### src/rtl/dmd_pkg.sv
// dmd_pkg: shared definitions for the dot-matrix display scanner.
//   DMD_ROWS / DMD_COLS : panel geometry (16x16)
//   ROW_W               : row address width
//   dmd_state_e         : row-scan FSM states, 2-bit encoding
//   max4()              : largest of four phase lengths, used to size the
//                         shared phase counter
package dmd_pkg;

  localparam int DMD_ROWS = 16;
  localparam int DMD_COLS = 16;
  localparam int ROW_W    = 4;

  typedef enum logic [1:0] {
    BLANK = 2'd0,
    SETUP = 2'd1,
    LATCH = 2'd2,
    HOLD  = 2'd3
  } dmd_state_e;

  function automatic int max4(input int a, input int b, input int c, input int d);
    int m;
    m = a;
    if (b > m) m = b;
    if (c > m) m = c;
    if (d > m) m = d;
    return m;
  endfunction

endpackage

### src/rtl/dmd_framebuf.sv
// dmd_framebuf: two 16x16 pixel buffers, one displayed (front) and one
// written by Main (back).
//   clk, rst_n : clock, asynchronous active-low reset (clears both buffers)
//   front_sel  : 0 = buffer 0 is front, 1 = buffer 1 is front
//   wr_en      : write wr_data into back[wr_row] at the clock edge
//   wr_row     : back-buffer row address
//   wr_data    : row pixels
//   rd_row     : front-buffer row to read
//   rd_data    : front[rd_row], combinational
module dmd_framebuf
  import dmd_pkg::*;
(
  input  logic                clk,
  input  logic                rst_n,
  input  logic                front_sel,
  input  logic                wr_en,
  input  logic [ROW_W-1:0]    wr_row,
  input  logic [DMD_COLS-1:0] wr_data,
  input  logic [ROW_W-1:0]    rd_row,
  output logic [DMD_COLS-1:0] rd_data
);

  logic [DMD_COLS-1:0] mem0 [DMD_ROWS];
  logic [DMD_COLS-1:0] mem1 [DMD_ROWS];

  // The back buffer is whichever one front_sel does not select at the start
  // of the cycle, so a write on the swap edge lands in the buffer that is
  // about to become front.
  always_ff @(posedge clk or negedge rst_n) begin
    if (!rst_n) begin
      for (int i = 0; i < DMD_ROWS; i++) begin
        mem0[i] <= '0;
        mem1[i] <= '0;
      end
    end else if (wr_en) begin
      if (front_sel) mem0[wr_row] <= wr_data;
      else           mem1[wr_row] <= wr_data;
    end
  end

  assign rd_data = front_sel ? mem1[rd_row] : mem0[rd_row];

endmodule

### src/rtl/dmd_scanner.sv
// dmd_scanner: row-scans a double-buffered 16x16 frame onto a DMD panel.
// Each row runs BLANK -> SETUP -> LATCH -> HOLD; a front/back swap requested
// by Main is applied only at the end of row 15 so frames never tear.
//   CLK, RESET : clock, asynchronous active-low reset
//   wr_en, wr_row, wr_data : write one back-buffer row
//   swap_req   : pulse, request a swap at the next frame end
//   blank_in   : force DMD_CLR high without disturbing the scan
//   swap_ack   : pulse on the cycle the swap takes effect
//   frame_done : pulse on the first BLANK cycle of row 0
//   DMD_CLR    : 1 = panel blanked (combinational)
//   dmd_seg    : current row select
//   dmd_column : column data for the current row
//   DMD_CLK    : latch strobe
module dmd_scanner
  import dmd_pkg::*;
#(
  parameter int BLANK_CYC = 2,
  parameter int SETUP_CYC = 2,
  parameter int LATCH_CYC = 1,
  parameter int HOLD_CYC  = 64
) (
  input  logic                CLK,
  input  logic                RESET,
  input  logic                wr_en,
  input  logic [ROW_W-1:0]    wr_row,
  input  logic [DMD_COLS-1:0] wr_data,
  input  logic                swap_req,
  input  logic                blank_in,
  output logic                swap_ack,
  output logic                frame_done,
  output logic                DMD_CLR,
  output logic [ROW_W-1:0]    dmd_seg,
  output logic [DMD_COLS-1:0] dmd_column,
  output logic                DMD_CLK
);

  localparam int MAX_CYC = max4(BLANK_CYC, SETUP_CYC, LATCH_CYC, HOLD_CYC);
  localparam int CNT_W   = $clog2(MAX_CYC + 1);

  localparam logic [CNT_W-1:0] BLANK_LAST = CNT_W'(BLANK_CYC - 1);
  localparam logic [CNT_W-1:0] SETUP_LAST = CNT_W'(SETUP_CYC - 1);
  localparam logic [CNT_W-1:0] LATCH_LAST = CNT_W'(LATCH_CYC - 1);
  localparam logic [CNT_W-1:0] HOLD_LAST  = CNT_W'(HOLD_CYC - 1);

  dmd_state_e          state, state_nxt;
  logic [CNT_W-1:0]    cnt, cnt_nxt, cnt_last;
  logic [ROW_W-1:0]    row, row_nxt;
  logic                swap_pending, pend_nxt, pend_eff;
  logic                front_sel, front_nxt;
  logic [ROW_W-1:0]    seg_nxt;
  logic [DMD_COLS-1:0] col_nxt, rd_data;
  logic                clk_nxt, ack_nxt, done_nxt, frame_end;

  dmd_framebuf u_framebuf (
    .clk       (CLK),
    .rst_n     (RESET),
    .front_sel (front_sel),
    .wr_en     (wr_en),
    .wr_row    (wr_row),
    .wr_data   (wr_data),
    .rd_row    (row),
    .rd_data   (rd_data)
  );

  always_ff @(posedge CLK or negedge RESET) begin
    if (!RESET) begin
      state        <= BLANK;
      cnt          <= '0;
      row          <= '0;
      swap_pending <= 1'b0;
      front_sel    <= 1'b0;
      dmd_seg      <= '0;
      dmd_column   <= '0;
      DMD_CLK      <= 1'b0;
      swap_ack     <= 1'b0;
      frame_done   <= 1'b0;
    end else begin
      state        <= state_nxt;
      cnt          <= cnt_nxt;
      row          <= row_nxt;
      swap_pending <= pend_nxt;
      front_sel    <= front_nxt;
      dmd_seg      <= seg_nxt;
      dmd_column   <= col_nxt;
      DMD_CLK      <= clk_nxt;
      swap_ack     <= ack_nxt;
      frame_done   <= done_nxt;
    end
  end

  // Registered outputs are computed from the next state so they change on
  // the same edge as the state they belong to.
  always_comb begin
    state_nxt = state;
    cnt_nxt   = cnt + CNT_W'(1);
    row_nxt   = row;
    seg_nxt   = dmd_seg;
    col_nxt   = dmd_column;
    frame_end = 1'b0;

    case (state)
      BLANK:   cnt_last = BLANK_LAST;
      SETUP:   cnt_last = SETUP_LAST;
      LATCH:   cnt_last = LATCH_LAST;
      default: cnt_last = HOLD_LAST;
    endcase

    if (cnt == cnt_last) begin
      cnt_nxt = '0;
      case (state)
        BLANK: begin
          state_nxt = SETUP;
          col_nxt   = rd_data;
        end
        SETUP:   state_nxt = LATCH;
        LATCH:   state_nxt = HOLD;
        default: begin
          state_nxt = BLANK;
          row_nxt   = row + ROW_W'(1);
          seg_nxt   = row + ROW_W'(1);
          col_nxt   = '0;
          frame_end = (row == ROW_W'(DMD_ROWS - 1));
        end
      endcase
    end

    clk_nxt = (state_nxt == LATCH);

    // A request arriving on the frame-end cycle itself still swaps now.
    pend_eff  = swap_pending | swap_req;
    front_nxt = front_sel;
    pend_nxt  = pend_eff;
    ack_nxt   = 1'b0;
    done_nxt  = frame_end;
    if (frame_end) begin
      front_nxt = front_sel ^ pend_eff;
      pend_nxt  = 1'b0;
      ack_nxt   = pend_eff;
    end
  end

  assign DMD_CLR = blank_in | (state != HOLD);

endmodule

### config.mk
export PLATFORM = asap7
export DESIGN_NAME = dmd_scanner
export DESIGN_NICKNAME = d
export VERILOG_FILES = /design/src/rtl/dmd_pkg.sv /design/src/rtl/dmd_framebuf.sv /design/src/rtl/dmd_scanner.sv
export SDC_FILE = /design/constraint.sdc
export NUM_CORES = 1
export LEC_CHECK = 0
export BUFFER_PORTS_ARGS = -buffer_cell BUFx2_ASAP7_75t_R
export CORE_UTILIZATION = 39
export CORNER = TC
export DETAILED_ROUTE_END_ITERATION = 10
export GPL_TIMING_DRIVEN = 0
export MAX_ROUTING_LAYER = M5
export PLACE_DENSITY = 0.65
export SETUP_SLACK_MARGIN = 10.0
export SLEW_MARGIN = 20
export SYNTH_ARGS = -nofsm -noshare
export SYNTH_HDL_FRONTEND = slang
export SYNTH_SLANG_ARGS = --single-unit
### constraint.sdc
# times in ps, capacitances in fF
create_clock -name CLK -period 510 [get_ports CLK]
set_input_delay 102 -clock CLK [delete_from_list [all_inputs] [get_ports CLK]]
set_output_delay 102 -clock CLK [all_outputs]
set_load 10 [all_outputs]
# Yosys cells after proc, flatten, opt, wreduce, memory -nomap -nowiden
# Index checks and enable logic that the tools add are counted.
[totals]
register_bits = 546
input_bits = 25
out_inout_bits = 24
word_cells = 89
[op_classes]
n_addsub = 2
order_cmp = 3
n_eq_ne = 6
n_mux = 20
bitwise = 8
n_reduce_logical = 9
[op_table]
columns = ["cell", "n"]
rows = [
  ["$bwmux 256", 2],
  ["$bmux 16 s4", 2],
  ["$mux 16", 6],
  ["$demux 16 s4", 1],
  ["$pmux 16 s2", 1],
  ["$pmux 6 s2", 1],
  ["$ge 5x5->1 const B", 2],
  ["$not 4->5", 2],
  ["$reduce_and 2->1", 4],
  ["$add 7x1->7 const B", 1],
  ["$eq 7x7->1", 1],
  ["$mux 7", 1],
  ["$pmux 2 s3", 1],
  ["$lt 5x1->1 const B", 1],
  ["$add 4x1->4 const B", 1],
  ["$eq 2x2->1 const B", 2],
  ["$eq 4x4->1 const B", 1],
  ["$mux 1", 4],
  ["$reduce_or 2->1", 2],
  ["$not 1->1", 3],
  ["$reduce_or 3->1", 1],
  ["$eq 2x1->1 const B", 1],
  ["$logic_not 2->1", 1],
  ["$mux 2", 1],
  ["other kinds (4)", 5],
]

# Depth between registers and ports, before layout
# Gate-level depths: netlist (run 1).
[logic_depth]
word_depth = 6
mapped_depth = 9
depth_no_buf = 6

# Hierarchy
# From an unflattened synthesis (run 1), not the netlist that was laid out.
[unflattened]
cells_unflattened = 2977
area_unflattened_um2 = 416.653
[by_module_without_submodules]
columns = ["mod", "n_inst", "cells_per_inst", "area_each_um2", "seq_area_each_um2"]
rows = [
  ["dmd_framebuf", 1, 2827, 393.631, 194.089],
  ["dmd_scanner", 1, 150, 23.022, 12.889],
]

# Worst setup path before layout (run 1)
# OpenSTA, ideal clock, no wires.
[synth_timing]
kind = "reg-to-reg"
from = "reg row[2]"
to = "reg dmd_column[6]"
setup_ps = 8.1
arrival_time_ps = 339.2
t_required_ps = 501.9
setup_slack_ps = 162.7
path_stages_with_launch = 9
n_path_buf = 2
synth_period_minus_slack_ps = 347.3
path_cell_list = "DFFASRHQNx1 -> INVx1 -> AND2x2 -> BUFx2 -> BUFx2 -> AOI221x1 -> AO32x1 -> OAI21x1 -> OAI22x1"
[synth_between]
elab_chain_len = 6
word_cells_on_any_way = 9
cone_classes = "mux (8); bitwise (1)"
[synth_rtl]
columns = ["element", "line_no", "source"]
rows = [
  ["start, declared", "dmd_scanner.sv:47", "logic [ROW_W-1:0] row, row_nxt;"],
  ["start signal, assigned", "dmd_scanner.sv:80", "row <= row_nxt;"],
  ["$not 4->5 (not written as such) (*)", "dmd_framebuf.sv:41", "assign rd_data = front_sel ? mem1[rd_row] : mem0[rd_row];"],
  ["$bmux 16 s4", "dmd_framebuf.sv:41", ""],
  ["$mux 16 (not written as such) (2 in a row)", "dmd_framebuf.sv:41", ""],
  ["$mux 16 (*)", "dmd_framebuf.sv:41", ""],
  ["$pmux 16 s2 (*)", "dmd_scanner.sv:110", "case (state)"],
  ["end signal, assigned", "dmd_scanner.sv:84", "dmd_column <= col_nxt;"],
  ["end, declared", "dmd_scanner.sv:33", "output logic [DMD_COLS-1:0] dmd_column,"],
]
# Mark *: on every way between the ends. The rest lies on a longest branch, timed or not. The select of a mux whose other input is x is not followed.
# A chain may end at the register's enable or synchronous reset.

==> impl_metrics.xml, run 1 <==
<?xml version="1.0" encoding="UTF-8"?>
<metrics>
  <group name="outcome">
    <metric name="status" unit="">finished, final reports clean</metric>
  </group>
  <group name="layout">
    <metric name="layout-drive-gt1-share" unit="%">25.4</metric>
    <metric name="syn2layout_area_growth" unit="%">12.9</metric>
    <metric name="diodes" unit="">0</metric>
    <metric name="layout.core_utilization" unit="%">44.2</metric>
    <metric name="layout_common_cells" unit="">DFFASRHQNx1_ASAP7_75t_R, TIEHIx1_ASAP7_75t_R, AO21x1_ASAP7_75t_R</metric>
    <metric name="fin_nets" unit="">3414</metric>
  </group>
  <group name="sta">
    <metric name="fmax" unit="MHz">2080</metric>
    <metric name="post-route-min-period" unit="ps">482</metric>
    <metric name="rsz_0062_raised_after_global_routing" unit="">no</metric>
    <metric name="worst_slew_pin_slew" unit="ps">225</metric>
    <metric name="timing.final.crit_share" unit="%">94.5</metric>
    <metric name="maxSlewViolCount" unit="">0</metric>
    <metric name="setup_tns" unit="ps">0</metric>
    <metric name="timing.final.hold_violations" unit="">0</metric>
    <metric name="setup_viol" unit="">0</metric>
    <metric name="headroom_to_the_max_slew_limit" unit="%">29.6</metric>
    <metric name="fin_ws" unit="ps">28.3</metric>
    <metric name="final.setup_skew" unit="ps">13.5</metric>
  </group>
  <group name="floorplanning">
    <metric name="die_area" unit="um2">1170</metric>
    <metric name="rows" unit="">119</metric>
    <metric name="die_h" unit="um">34.2</metric>
    <metric name="initial_utilization" unit="%">39.2</metric>
    <metric name="die_w" unit="um">34.2</metric>
    <metric name="floorplan_core_area" unit="um2">1030</metric>
    <metric name="design.portCount" unit="">49</metric>
  </group>
  <group name="clock_tree">
    <metric name="insertion_delay" unit="ps">110</metric>
    <metric name="tritoncts.num_buffers" unit="">31</metric>
    <metric name="clockRootBuffer" unit="">BUFx8_ASAP7_75t_R</metric>
    <metric name="post_cts.repair.setup_buffers" unit="">0</metric>
    <metric name="htree_levels" unit="">1</metric>
    <metric name="clk_path_buf_depth" unit="">3</metric>
    <metric name="clk_pin_slew_worst_paths" unit="ps">21</metric>
    <metric name="cts_tree" unit="">done</metric>
    <metric name="cts_num_sinks" unit="">546</metric>
  </group>
  <group name="critical_path">
    <metric name="path_max_fanout" unit="">10</metric>
    <metric name="slowest_delay" unit="ps">69</metric>
    <metric name="critical_path_class" unit="">reg -&gt; out</metric>
    <metric name="rrSetupSlack" unit="ps">52</metric>
    <metric name="critical_path.cell_chain" unit="">INVx1 &gt; BUFx2 &gt; BUFx2 &gt; BUFx2</metric>
    <metric name="timing.rr.end" unit="">dmd_column[11]</metric>
    <metric name="critical-path-top-delay-family" unit="">buffers and inverters</metric>
    <metric name="timing.critical_path.mode_cell" unit="">BUFx2_ASAP7_75t_R</metric>
    <metric name="cp-start-kind" unit="">flip-flop</metric>
    <metric name="timing.rr.start" unit="">row[2]</metric>
    <metric name="critical-path-slowest-cell" unit="">DFFASRHQNx1_ASAP7_75t_R</metric>
    <metric name="critPathBufInv" unit="">4</metric>
    <metric name="r2r_cells" unit="">8</metric>
    <metric name="worst-endpoint-required" unit="ps">408</metric>
    <metric name="worst_ep_arrival_time" unit="ps">380</metric>
    <metric name="worst_setup_path_end_kind" unit="">output port</metric>
  </group>
  <group name="power_and_ir_drop">
    <metric name="worst_ir_drop_vdd" unit="uV">3960</metric>
    <metric name="p_leak" unit="nW">313</metric>
    <metric name="power" unit="mW">3.59</metric>
    <metric name="power_per_cell_area" unit="nW/um2">7850</metric>
  </group>
  <group name="drt">
    <metric name="firstDrtPassIters" unit="">4</metric>
    <metric name="avgRoutedWirePerCell" unit="um">3.78</metric>
    <metric name="drc" unit="">0</metric>
    <metric name="drtAntennaViolNets" unit="">0</metric>
    <metric name="dr_vias_cell" unit="">8.57</metric>
    <metric name="detailroute.via_count" unit="">31821</metric>
    <metric name="drt_iter0_markers" unit="">1040</metric>
    <metric name="wl" unit="um">14000</metric>
  </group>
  <group name="global_routing">
    <metric name="global_route.usage.total" unit="%">17.9</metric>
    <metric name="grt_pass1_wl" unit="um">19000</metric>
    <metric name="grt_start_max_net_pins" unit="">79</metric>
    <metric name="grt_overflow" unit="">0</metric>
    <metric name="first_global_vias" unit="">25212</metric>
  </group>
  <group name="placed_design">
    <metric name="place.gp.congestion" unit="">0.748</metric>
    <metric name="post_placement_setup_slack" unit="ps">79.3</metric>
    <metric name="hpwl" unit="um">9900</metric>
    <metric name="port_buffers" unit="">48</metric>
  </group>
  <group name="worst_hold_path">
    <metric name="hold_path.class" unit="">in -&gt; async</metric>
  </group>
  <group name="yosys">
    <metric name="synth.yosys.seq_area_share" unit="%">51.1</metric>
    <metric name="synth.cell_area" unit="um2">405</metric>
    <metric name="synthesis.instances" unit="">2755</metric>
    <metric name="postSynthRegisterBits" unit="">546</metric>
    <metric name="ys.warnings.count" unit="">1</metric>
    <metric name="synth.avg_cell_area" unit="um2">0.147</metric>
    <metric name="yosys.cell_types.count" unit="">38</metric>
  </group>
  <group name="flow_run">
    <metric name="drv_cap" unit="">0</metric>
  </group>
</metrics>
==> registers in the layout, indices dropped and copies added (netlist names) <==
signal,flops
frame_done,1
swap_pending,1
state,2
row,4
DMD_CLK,1
u_framebuf.mem1,256
front_sel,1
swap_ack,1
u_framebuf.mem0,256
cnt,7
dmd_column,16
==> metal layers <==
metal / wire [um] / share of wire (%) / up-vias / GRT usage [%]
M3: 6630 / 47 / 3336 / 27.4
M5: 230 / 1.6 / 0 / 1.35
M1: - / - / 9958 / -
M4: 2350 / 17 / 217 / 4.26
M2: 4830 / 34 / 18310 / 34.5
M6: 0 / 0 / 0 / -
M7: 0 / 0 / - / -
==> cell families after synthesis <==
kind of cell / share of synthesized area (%)
simple gates: 19.9
compound gates: 22.8
flops: 51.1
buf+inv: 5.86
xor+xnor: 0.317
other cells: 0.0108
==> timing repair <==
item                                    4_1_cts  5_1_grt
endpoints found under the setup margin        1        1
hold buffers                                  1        0
resized for setup                             2        1
endpoints found under the hold margin        10        0
pin swaps                                     0        0
cloned                                        0        0
==> worst max-delay path by stage <==
stage / from / end / slack [ps] / depth (start not counted)
finish: row[0] / dmd_seg[0] / 28 / 4
global route: row[0] / dmd_seg[0] / 17 / 4
CTS: row[3] / dmd_seg[3] / 21 / 5
detailed placement: row[2] / dmd_column[7] / 79 / 8
global placement: RESET / u_framebuf.mem0[203] / -693 / 1
floorplan: row[2] / dmd_column[6] / 163 / 8
==> metrics by stage <==
stage | std cells | instance area, um2 | hold WS [ps]
3_3_place_gp | 3646 | 441 | 57.7
2_1_floorplan | 3300 | 429 | 55.1
3_5_place_dp | 3653 | 444 | 58.0
5_1_grt | 3712 | 458 | 12.1
6_report | 3712 | 458 | 15.4
4_1_cts | 3712 | 458 | 12.3
==> synth_stat cells (all sizes together) <==
library cell | instances | area share (%)
OA22 | 1 | 0.036
AOI221 | 7 | 0.35
OA211 | 113 | 3.3
AOI22 | 21 | 0.76
AO33 | 7 | 0.25
AO22 | 34 | 1.1
INV | 126 | 1.4
XNOR2 | 5 | 0.20
AO31 | 1 | 0.058
OA21 | 181 | 4.6
BUF | 247 | 4.5
OR4 | 15 | 0.38
OR5 | 8 | 0.23
AO21 | 493 | 11
OAI22 | 9 | 0.32
AO221 | 11 | 0.40
NAND3 | 1 | 0.040
AND2 | 166 | 3.6
OAI21 | 16 | 0.46
AOI21 | 1 | 0.029
OR2 | 14 | 0.30
NOR2 | 350 | 7.6
OA33 | 11 | 0.40
OR3 | 24 | 0.52
NAND2 | 301 | 6.5
AND4 | 8 | 0.20
DFFASRHQN | 546 | 51
AND5 | 2 | 0.058
XOR2 | 3 | 0.12
AO32 | 7 | 0.20
AND3 | 25 | 0.54
TIEHI | 1 | 0.011
==> cell type report <==
class	count	area (um2)
Buffer	247	18.3
Sequential cell	546	207
Multi-Input combinational cell	1835	174
Clock inverter	14	1.33
Tie cell	546	23.9
Inverter	126	5.54
Timing Repair Buffer	56	6.74
Tap cell	298	8.69
Fill cell	5288	577
Clock buffer	44	11.6
==> report_power, final <==
group / internal (mW) / switching, mW
registers: 1.51 / 0.211
logic: 0.518 / 0.378
clock network: 0.494 / 0.482
Power figures use the tool's default switching activity.
==> inputs of run 2 (changes only) <==
--- a/config.mk
+++ b/config.mk
@@ -8,6 +8,7 @@
 export BUFFER_PORTS_ARGS = -buffer_cell BUFx2_ASAP7_75t_R
 export CORE_UTILIZATION = 39
 export CORNER = TC
+export CTS_BUF_LIST = BUFx8_ASAP7_75t_R BUFx16f_ASAP7_75t_R
 export DETAILED_ROUTE_END_ITERATION = 10
 export GPL_TIMING_DRIVEN = 0
 export MAX_ROUTING_LAYER = M5
==> constraint.sdc (replaced) <==
# times in ps, capacitances in fF
create_clock -name CLK -period 510 [get_ports CLK]
set_input_delay 102 -clock CLK [delete_from_list [all_inputs] [get_ports CLK]]
set_output_delay 102 -clock CLK [all_outputs]
set_load 5 [all_outputs]
==> impl_metrics.xml, run 2 (synthesis gave the netlist of run 1 again) <==
<?xml version="1.0" encoding="UTF-8"?>
<metrics>
  <group name="worst_hold_path">
    <metric name="hold_path.class" unit="">in -&gt; async</metric>
  </group>
  <group name="drt">
    <metric name="dr_vias_cell" unit="">8.57</metric>
    <metric name="drc" unit="">0</metric>
    <metric name="m4_length" unit="um">2340</metric>
    <metric name="m2Wirelength" unit="um">4820</metric>
    <metric name="firstDrtPassIters" unit="">5</metric>
    <metric name="drt_iter0_markers" unit="">1000</metric>
    <metric name="m3WireLength" unit="um">6650</metric>
    <metric name="avgRoutedWirePerCell" unit="um">3.78</metric>
    <metric name="drtAntennaViolNets" unit="">0</metric>
    <metric name="wl" unit="um">14000</metric>
    <metric name="detailroute.via_count" unit="">31826</metric>
    <metric name="route.top_layer_used" unit="">M5</metric>
  </group>
  <group name="sta">
    <metric name="headroom_to_the_max_slew_limit" unit="%">43.7</metric>
    <metric name="timing.final.crit_share" unit="%">94.7</metric>
    <metric name="setup_tns" unit="ps">0</metric>
    <metric name="rsz_0062_raised_after_global_routing" unit="">no</metric>
    <metric name="whs" unit="ps">15.3</metric>
    <metric name="worst_slew_pin_slew" unit="ps">180</metric>
    <metric name="maxSlewViolCount" unit="">0</metric>
    <metric name="setup_viol" unit="">0</metric>
    <metric name="final.setup_skew" unit="ps">13.9</metric>
    <metric name="post-route-min-period" unit="ps">483</metric>
    <metric name="fmax" unit="MHz">2070</metric>
    <metric name="timing.final.hold_violations" unit="">0</metric>
  </group>
  <group name="layout">
    <metric name="finalInstanceArea" unit="um2">456</metric>
    <metric name="fillerInstances" unit="">5298</metric>
    <metric name="syn2layout_area_growth" unit="%">12.5</metric>
    <metric name="layout-drive-gt1-share" unit="%">25.3</metric>
    <metric name="fin_nets" unit="">3414</metric>
    <metric name="layout_common_cells" unit="">DFFASRHQNx1_ASAP7_75t_R, TIEHIx1_ASAP7_75t_R, AO21x1_ASAP7_75t_R</metric>
    <metric name="largest_registers_ranked_by_flip_flop_count" unit="">u_framebuf.mem0 (256), u_framebuf.mem1 (256), dmd_column (16)</metric>
    <metric name="diodes" unit="">0</metric>
    <metric name="stdcell_count" unit="">3712</metric>
  </group>
  <group name="global_routing">
    <metric name="grt_overflow" unit="">0</metric>
    <metric name="grt_pass1_wl" unit="um">19000</metric>
    <metric name="grt_start_max_net_pins" unit="">79</metric>
    <metric name="first_global_vias" unit="">25204</metric>
    <metric name="global_route.usage.total" unit="%">17.9</metric>
  </group>
  <group name="critical_path">
    <metric name="rrSetupSlack" unit="ps">54</metric>
    <metric name="critPathBufInv" unit="">5</metric>
    <metric name="worst_ep_arrival_time" unit="ps">381</metric>
    <metric name="critical-path-slowest-cell" unit="">DFFASRHQNx1_ASAP7_75t_R</metric>
    <metric name="worst_setup_path_end_kind" unit="">output port</metric>
    <metric name="path_max_fanout" unit="">10</metric>
    <metric name="critical_path_class" unit="">reg -&gt; out</metric>
    <metric name="timing.rr.start" unit="">row[2]</metric>
    <metric name="slowest_delay" unit="ps">56</metric>
    <metric name="critical_path.cell_chain" unit="">BUFx2 &gt; INVx1 &gt; BUFx3 &gt; BUFx3 &gt; BUFx2</metric>
    <metric name="r2r_cells" unit="">8</metric>
    <metric name="cp-start-kind" unit="">flip-flop</metric>
    <metric name="timing.rr.end" unit="">dmd_column[6]</metric>
    <metric name="worst-endpoint-required" unit="ps">408</metric>
    <metric name="critical-path-top-delay-family" unit="">buffers and inverters</metric>
  </group>
  <group name="placed_design">
    <metric name="placed_area" unit="um2">444</metric>
    <metric name="place_inst" unit="">3653</metric>
    <metric name="place.gp.congestion" unit="">0.748</metric>
    <metric name="port_buffers" unit="">48</metric>
    <metric name="hpwl" unit="um">9900</metric>
  </group>
  <group name="outcome">
    <metric name="status" unit="">finished, final reports clean</metric>
  </group>
  <group name="clock_tree">
    <metric name="clk_path_buf_depth" unit="">3</metric>
    <metric name="cts_tree" unit="">done</metric>
    <metric name="htree_levels" unit="">1</metric>
    <metric name="insertion_delay" unit="ps">111</metric>
    <metric name="cts_num_sinks" unit="">546</metric>
    <metric name="clk_pin_slew_worst_paths" unit="ps">17</metric>
    <metric name="tritoncts.num_buffers" unit="">31</metric>
    <metric name="post_cts.repair.setup_buffers" unit="">0</metric>
    <metric name="clockRootBuffer" unit="">BUFx8_ASAP7_75t_R</metric>
  </group>
  <group name="floorplanning">
    <metric name="die_w" unit="um">34.2</metric>
    <metric name="floorplan_core_area" unit="um2">1030</metric>
    <metric name="die_h" unit="um">34.2</metric>
    <metric name="die_area" unit="um2">1170</metric>
    <metric name="initial_utilization" unit="%">39.2</metric>
    <metric name="design.portCount" unit="">49</metric>
    <metric name="rows" unit="">119</metric>
  </group>
  <group name="power_and_ir_drop">
    <metric name="p_leak" unit="nW">310</metric>
    <metric name="power_per_cell_area" unit="nW/um2">7700</metric>
    <metric name="power" unit="mW">3.51</metric>
    <metric name="worst_ir_drop_vdd" unit="uV">3960</metric>
  </group>
  <group name="flow_run">
    <metric name="drv_cap" unit="">0</metric>
  </group>
</metrics>
## run 2: changes by cell type in the layout (fill, tap and decap cells not counted)
cell,before,now
BUFx10_ASAP7_75t_R,9,0
BUFx2_ASAP7_75t_R,293,289
INVx1_ASAP7_75t_R,124,129
INVx2_ASAP7_75t_R,2,10
## run 2: metrics by stage
| stage | setup WS (ps) | util [%] |
|---|---|---|
| floorplan | 180 | - |
| global placement | -693 | 42.7 |
| detailed placement | 79.3 | 43.0 |
| CTS | 18.2 | 44.1 |
| global route | 19.7 | 44.1 |
| finish | 27.1 | 44.1 |
## run 2: per-layer routing
metal	GRT usage, %	up-vias
M6	-	0
M1	-	9958
M4	4.22	215
M5	1.35	0
M2	34.6	18412
M7	-	-
M3	27.4	3241
## run 2: timing repair
item	4_1_cts	5_1_grt
gates cloned	0	0
gates resized for setup	1	1
setup endpoints to repair	1	1
hold buffers	1	0
endpoints found under the hold margin	10	0
## run 2: power by group
part	leakage [nW]	internal, mW	switching, mW	total [mW]
registers	103	1.51	0.211	1.72
logic	190	0.518	0.376	0.894
clock network	17.2	0.419	0.481	0.900
## run 2: worst max path at each step
stage                   from              endpoint  slack (ps)  cells after the start
CTS                   row[3]            dmd_seg[3]          18                      5
detailed placement    row[2]         dmd_column[7]          79                      8
global route          row[3]            dmd_seg[3]          20                      5
floorplan           state[1]        dmd_column[14]         180                      9
finish                row[3]            dmd_seg[3]          27                      5
global placement       RESET  u_framebuf.mem0[203]        -693                      1
## run 2: worst register-to-register path: stages (launching register included)
cell,delay (ps)
DFFASRHQNx1_ASAP7_75t_R,70
INVx1_ASAP7_75t_R,66
AND2x2_ASAP7_75t_R,66
BUFx2_ASAP7_75t_R,54
BUFx2_ASAP7_75t_R,60
AOI221x1_ASAP7_75t_R,39
AO32x1_ASAP7_75t_R,53
OAI21x1_ASAP7_75t_R,19
OAI22x1_ASAP7_75t_R,14
## run 2: layout make-up
| cell class | count | area [um2] | area share (%) |
|---|---|---|---|
| clock buffers | 31 | 9.51 | 2.08 |
| well taps | 298 | 8.69 | 1.91 |
| tie cells | 546 | 23.9 | 5.24 |
| flip-flops and latches | 546 | 207 | 45.4 |
| inverters | 126 | 5.53 | 1.21 |
| plain buffers | 247 | 18.3 | 4.01 |
| repair buffers | 56 | 6.74 | 1.48 |
| multi-input cells | 1835 | 174 | 38.3 |
| clock inverters | 27 | 2.03 | 0.444 |
==> inputs of run 3 (changes only) <==
--- a/config.mk
+++ b/config.mk
@@ -8,7 +8,6 @@
 export BUFFER_PORTS_ARGS = -buffer_cell BUFx2_ASAP7_75t_R
 export CORE_UTILIZATION = 39
 export CORNER = TC
-export CTS_BUF_LIST = BUFx8_ASAP7_75t_R BUFx16f_ASAP7_75t_R
 export DETAILED_ROUTE_END_ITERATION = 10
 export GPL_TIMING_DRIVEN = 0
 export MAX_ROUTING_LAYER = M5
==> impl_metrics.xml, run 3 (synthesis gave the netlist of run 1 again) <==
<?xml version="1.0" encoding="UTF-8"?>
<metrics>
  <group name="sta">
    <metric name="maxSlewViolCount" unit="">0</metric>
    <metric name="timing.final.hold_violations" unit="">0</metric>
    <metric name="rsz_0062_raised_after_global_routing" unit="">no</metric>
    <metric name="post-route-min-period" unit="ps">483</metric>
    <metric name="fin_ws" unit="ps">27.4</metric>
    <metric name="worst_slew_pin_slew" unit="ps">225</metric>
    <metric name="setup_viol" unit="">0</metric>
    <metric name="final.setup_skew" unit="ps">14.1</metric>
    <metric name="fmax" unit="MHz">2070</metric>
    <metric name="timing.final.crit_share" unit="%">94.6</metric>
    <metric name="headroom_to_the_max_slew_limit" unit="%">29.6</metric>
  </group>
  <group name="drt">
    <metric name="drtAntennaViolNets" unit="">0</metric>
    <metric name="avgRoutedWirePerCell" unit="um">3.78</metric>
    <metric name="detailroute.via_count" unit="">31786</metric>
    <metric name="m4_length" unit="um">2350</metric>
    <metric name="wl" unit="um">14000</metric>
    <metric name="m2Wirelength" unit="um">4820</metric>
    <metric name="firstDrtPassIters" unit="">6</metric>
    <metric name="drt_iter0_markers" unit="">1068</metric>
    <metric name="dr_vias_cell" unit="">8.56</metric>
    <metric name="drc" unit="">0</metric>
    <metric name="m3WireLength" unit="um">6610</metric>
  </group>
  <group name="critical_path">
    <metric name="critical_path_class" unit="">reg -&gt; out</metric>
    <metric name="worst_ep_arrival_time" unit="ps">381</metric>
    <metric name="path_max_fanout" unit="">10</metric>
    <metric name="rrSetupSlack" unit="ps">50</metric>
    <metric name="timing.rr.start" unit="">row[2]</metric>
    <metric name="worst-endpoint-required" unit="ps">408</metric>
    <metric name="timing.rr.end" unit="">dmd_column[7]</metric>
    <metric name="slowest_delay" unit="ps">56</metric>
    <metric name="cp-start-kind" unit="">flip-flop</metric>
    <metric name="critical_path.cell_chain" unit="">BUFx2 &gt; INVx1 &gt; BUFx3 &gt; BUFx3 &gt; BUFx2</metric>
    <metric name="critical-path-slowest-cell" unit="">DFFASRHQNx1_ASAP7_75t_R</metric>
    <metric name="worst_setup_path_end_kind" unit="">output port</metric>
    <metric name="r2r_cells" unit="">8</metric>
  </group>
  <group name="power_and_ir_drop">
    <metric name="power.share.combinational" unit="%">24.9</metric>
    <metric name="p_int" unit="mW">2.52</metric>
    <metric name="power_per_cell_area" unit="nW/um2">7850</metric>
    <metric name="power.switching" unit="mW">1.07</metric>
    <metric name="seqPwrFrac" unit="%">47.9</metric>
    <metric name="pwr-share-clk" unit="%">27.2</metric>
    <metric name="p_leak" unit="nW">313</metric>
    <metric name="netSwitchingFraction" unit="%">29.7</metric>
    <metric name="worst_ir_drop_vdd" unit="uV">3960</metric>
  </group>
  <group name="worst_hold_path">
    <metric name="hold_path.class" unit="">in -&gt; async</metric>
  </group>
  <group name="flow_run">
    <metric name="drv_cap" unit="">0</metric>
  </group>
  <group name="placed_design">
    <metric name="hpwl" unit="um">9900</metric>
    <metric name="port_buffers" unit="">48</metric>
    <metric name="place.gp.congestion" unit="">0.748</metric>
    <metric name="post_placement_setup_slack" unit="ps">79.3</metric>
    <metric name="placed_area" unit="um2">444</metric>
  </group>
  <group name="global_routing">
    <metric name="global_route.usage.total" unit="%">17.9</metric>
    <metric name="first_global_vias" unit="">25212</metric>
    <metric name="grt_overflow" unit="">0</metric>
    <metric name="grt_start_max_net_pins" unit="">79</metric>
    <metric name="grt_pass1_wl" unit="um">19000</metric>
  </group>
  <group name="clock_tree">
    <metric name="clk_pin_slew_worst_paths" unit="ps">17</metric>
    <metric name="htree_levels" unit="">1</metric>
    <metric name="clockRootBuffer" unit="">BUFx8_ASAP7_75t_R</metric>
    <metric name="tritoncts.num_buffers" unit="">31</metric>
    <metric name="clk_path_buf_depth" unit="">3</metric>
    <metric name="insertion_delay" unit="ps">110</metric>
    <metric name="cts_tree" unit="">done</metric>
    <metric name="cts_num_sinks" unit="">546</metric>
  </group>
  <group name="layout">
    <metric name="diodes" unit="">0</metric>
    <metric name="layout-drive-gt1-share" unit="%">25.4</metric>
    <metric name="finalInstanceArea" unit="um2">458</metric>
    <metric name="largest_registers_ranked_by_flip_flop_count" unit="">u_framebuf.mem0 (256), u_framebuf.mem1 (256), dmd_column (16)</metric>
    <metric name="layout_common_cells" unit="">DFFASRHQNx1_ASAP7_75t_R, TIEHIx1_ASAP7_75t_R, AO21x1_ASAP7_75t_R</metric>
    <metric name="syn2layout_area_growth" unit="%">12.9</metric>
    <metric name="fin_nets" unit="">3414</metric>
  </group>
  <group name="floorplanning">
    <metric name="initial_utilization" unit="%">39.2</metric>
    <metric name="die_w" unit="um">34.2</metric>
    <metric name="die_area" unit="um2">1170</metric>
    <metric name="die_h" unit="um">34.2</metric>
    <metric name="rows" unit="">119</metric>
    <metric name="design.portCount" unit="">49</metric>
    <metric name="floorplan_core_area" unit="um2">1030</metric>
  </group>
  <group name="outcome">
    <metric name="status" unit="">finished, final reports clean</metric>
  </group>
</metrics>
-- run 3: final cells by class --
cell class	instances	area, um2
plain buffers	247	18.3
clock buffers	44	11.6
clock inverters	14	1.33
fillers	5289	577
inverters	126	5.53
multi-input cells	1835	174
flip-flops and latches	546	207
well taps	298	8.69
tie cells	546	23.9
repair buffers	56	6.74
-- run 3: stage by stage --
step                      instances  total power, mW  util [%]  hold WS, ps  TNS [ps]
final                          3712             3.59      44.2         14.9         0
after global routing           3712             3.66      44.2         12.1         0
after CTS                      3712             3.57      44.2         12.3         0
after detailed placement       3653             2.62      43.0         58.0         0
after global placement         3646             2.63      42.7         57.7   -336988
after floorplan                3300             2.46         -         55.1         0
-- run 3: repair_timing --
item / in CTS / in global routing
resized for setup: 1 / 1
endpoints found under the setup margin: 1 / 1
setup buffers: 0 / 0
hold endpoints to repair: 10 / 0
hold buffers: 1 / 0
-- run 3: worst max path at each step --
stage          depth (start not counted)  startpoint  slack [ps]              endpoint
2_1_floorplan                          9    state[1]         180        dmd_column[14]
4_1_cts                                5      row[3]          18            dmd_seg[3]
5_1_grt                                5      row[3]          20            dmd_seg[3]
3_3_place_gp                           1       RESET        -693  u_framebuf.mem0[203]
6_report                               5      row[3]          27            dmd_seg[3]
3_5_place_dp                           8      row[2]          79         dmd_column[7]
-- run 3: power groups by stage --
stage,combinational (mW),clock [mW],sequential (mW)
floorplan,0.752,0,1.71
global placement,0.860,0,1.77
detailed placement,0.877,0,1.74
CTS,0.881,0.970,1.72
global route,0.926,1.01,1.73
finish,0.894,0.975,1.72
-- run 3: metal layers --
layer / up-vias / global-route usage, % / share of wire [%]
M5: 0 / 1.35 / 1.8
M6: 0 / - / 0
M3: 3327 / 27.4 / 47
M4: 243 / 4.26 / 17
M7: - / - / 0
M2: 18258 / 34.5 / 34
M1: 9958 / - / -
-- run 3: critical path: cells and delay by family (launching register included) --
kind	cells	cell delay (ps)
buf+inv	5	209
flops	1	56
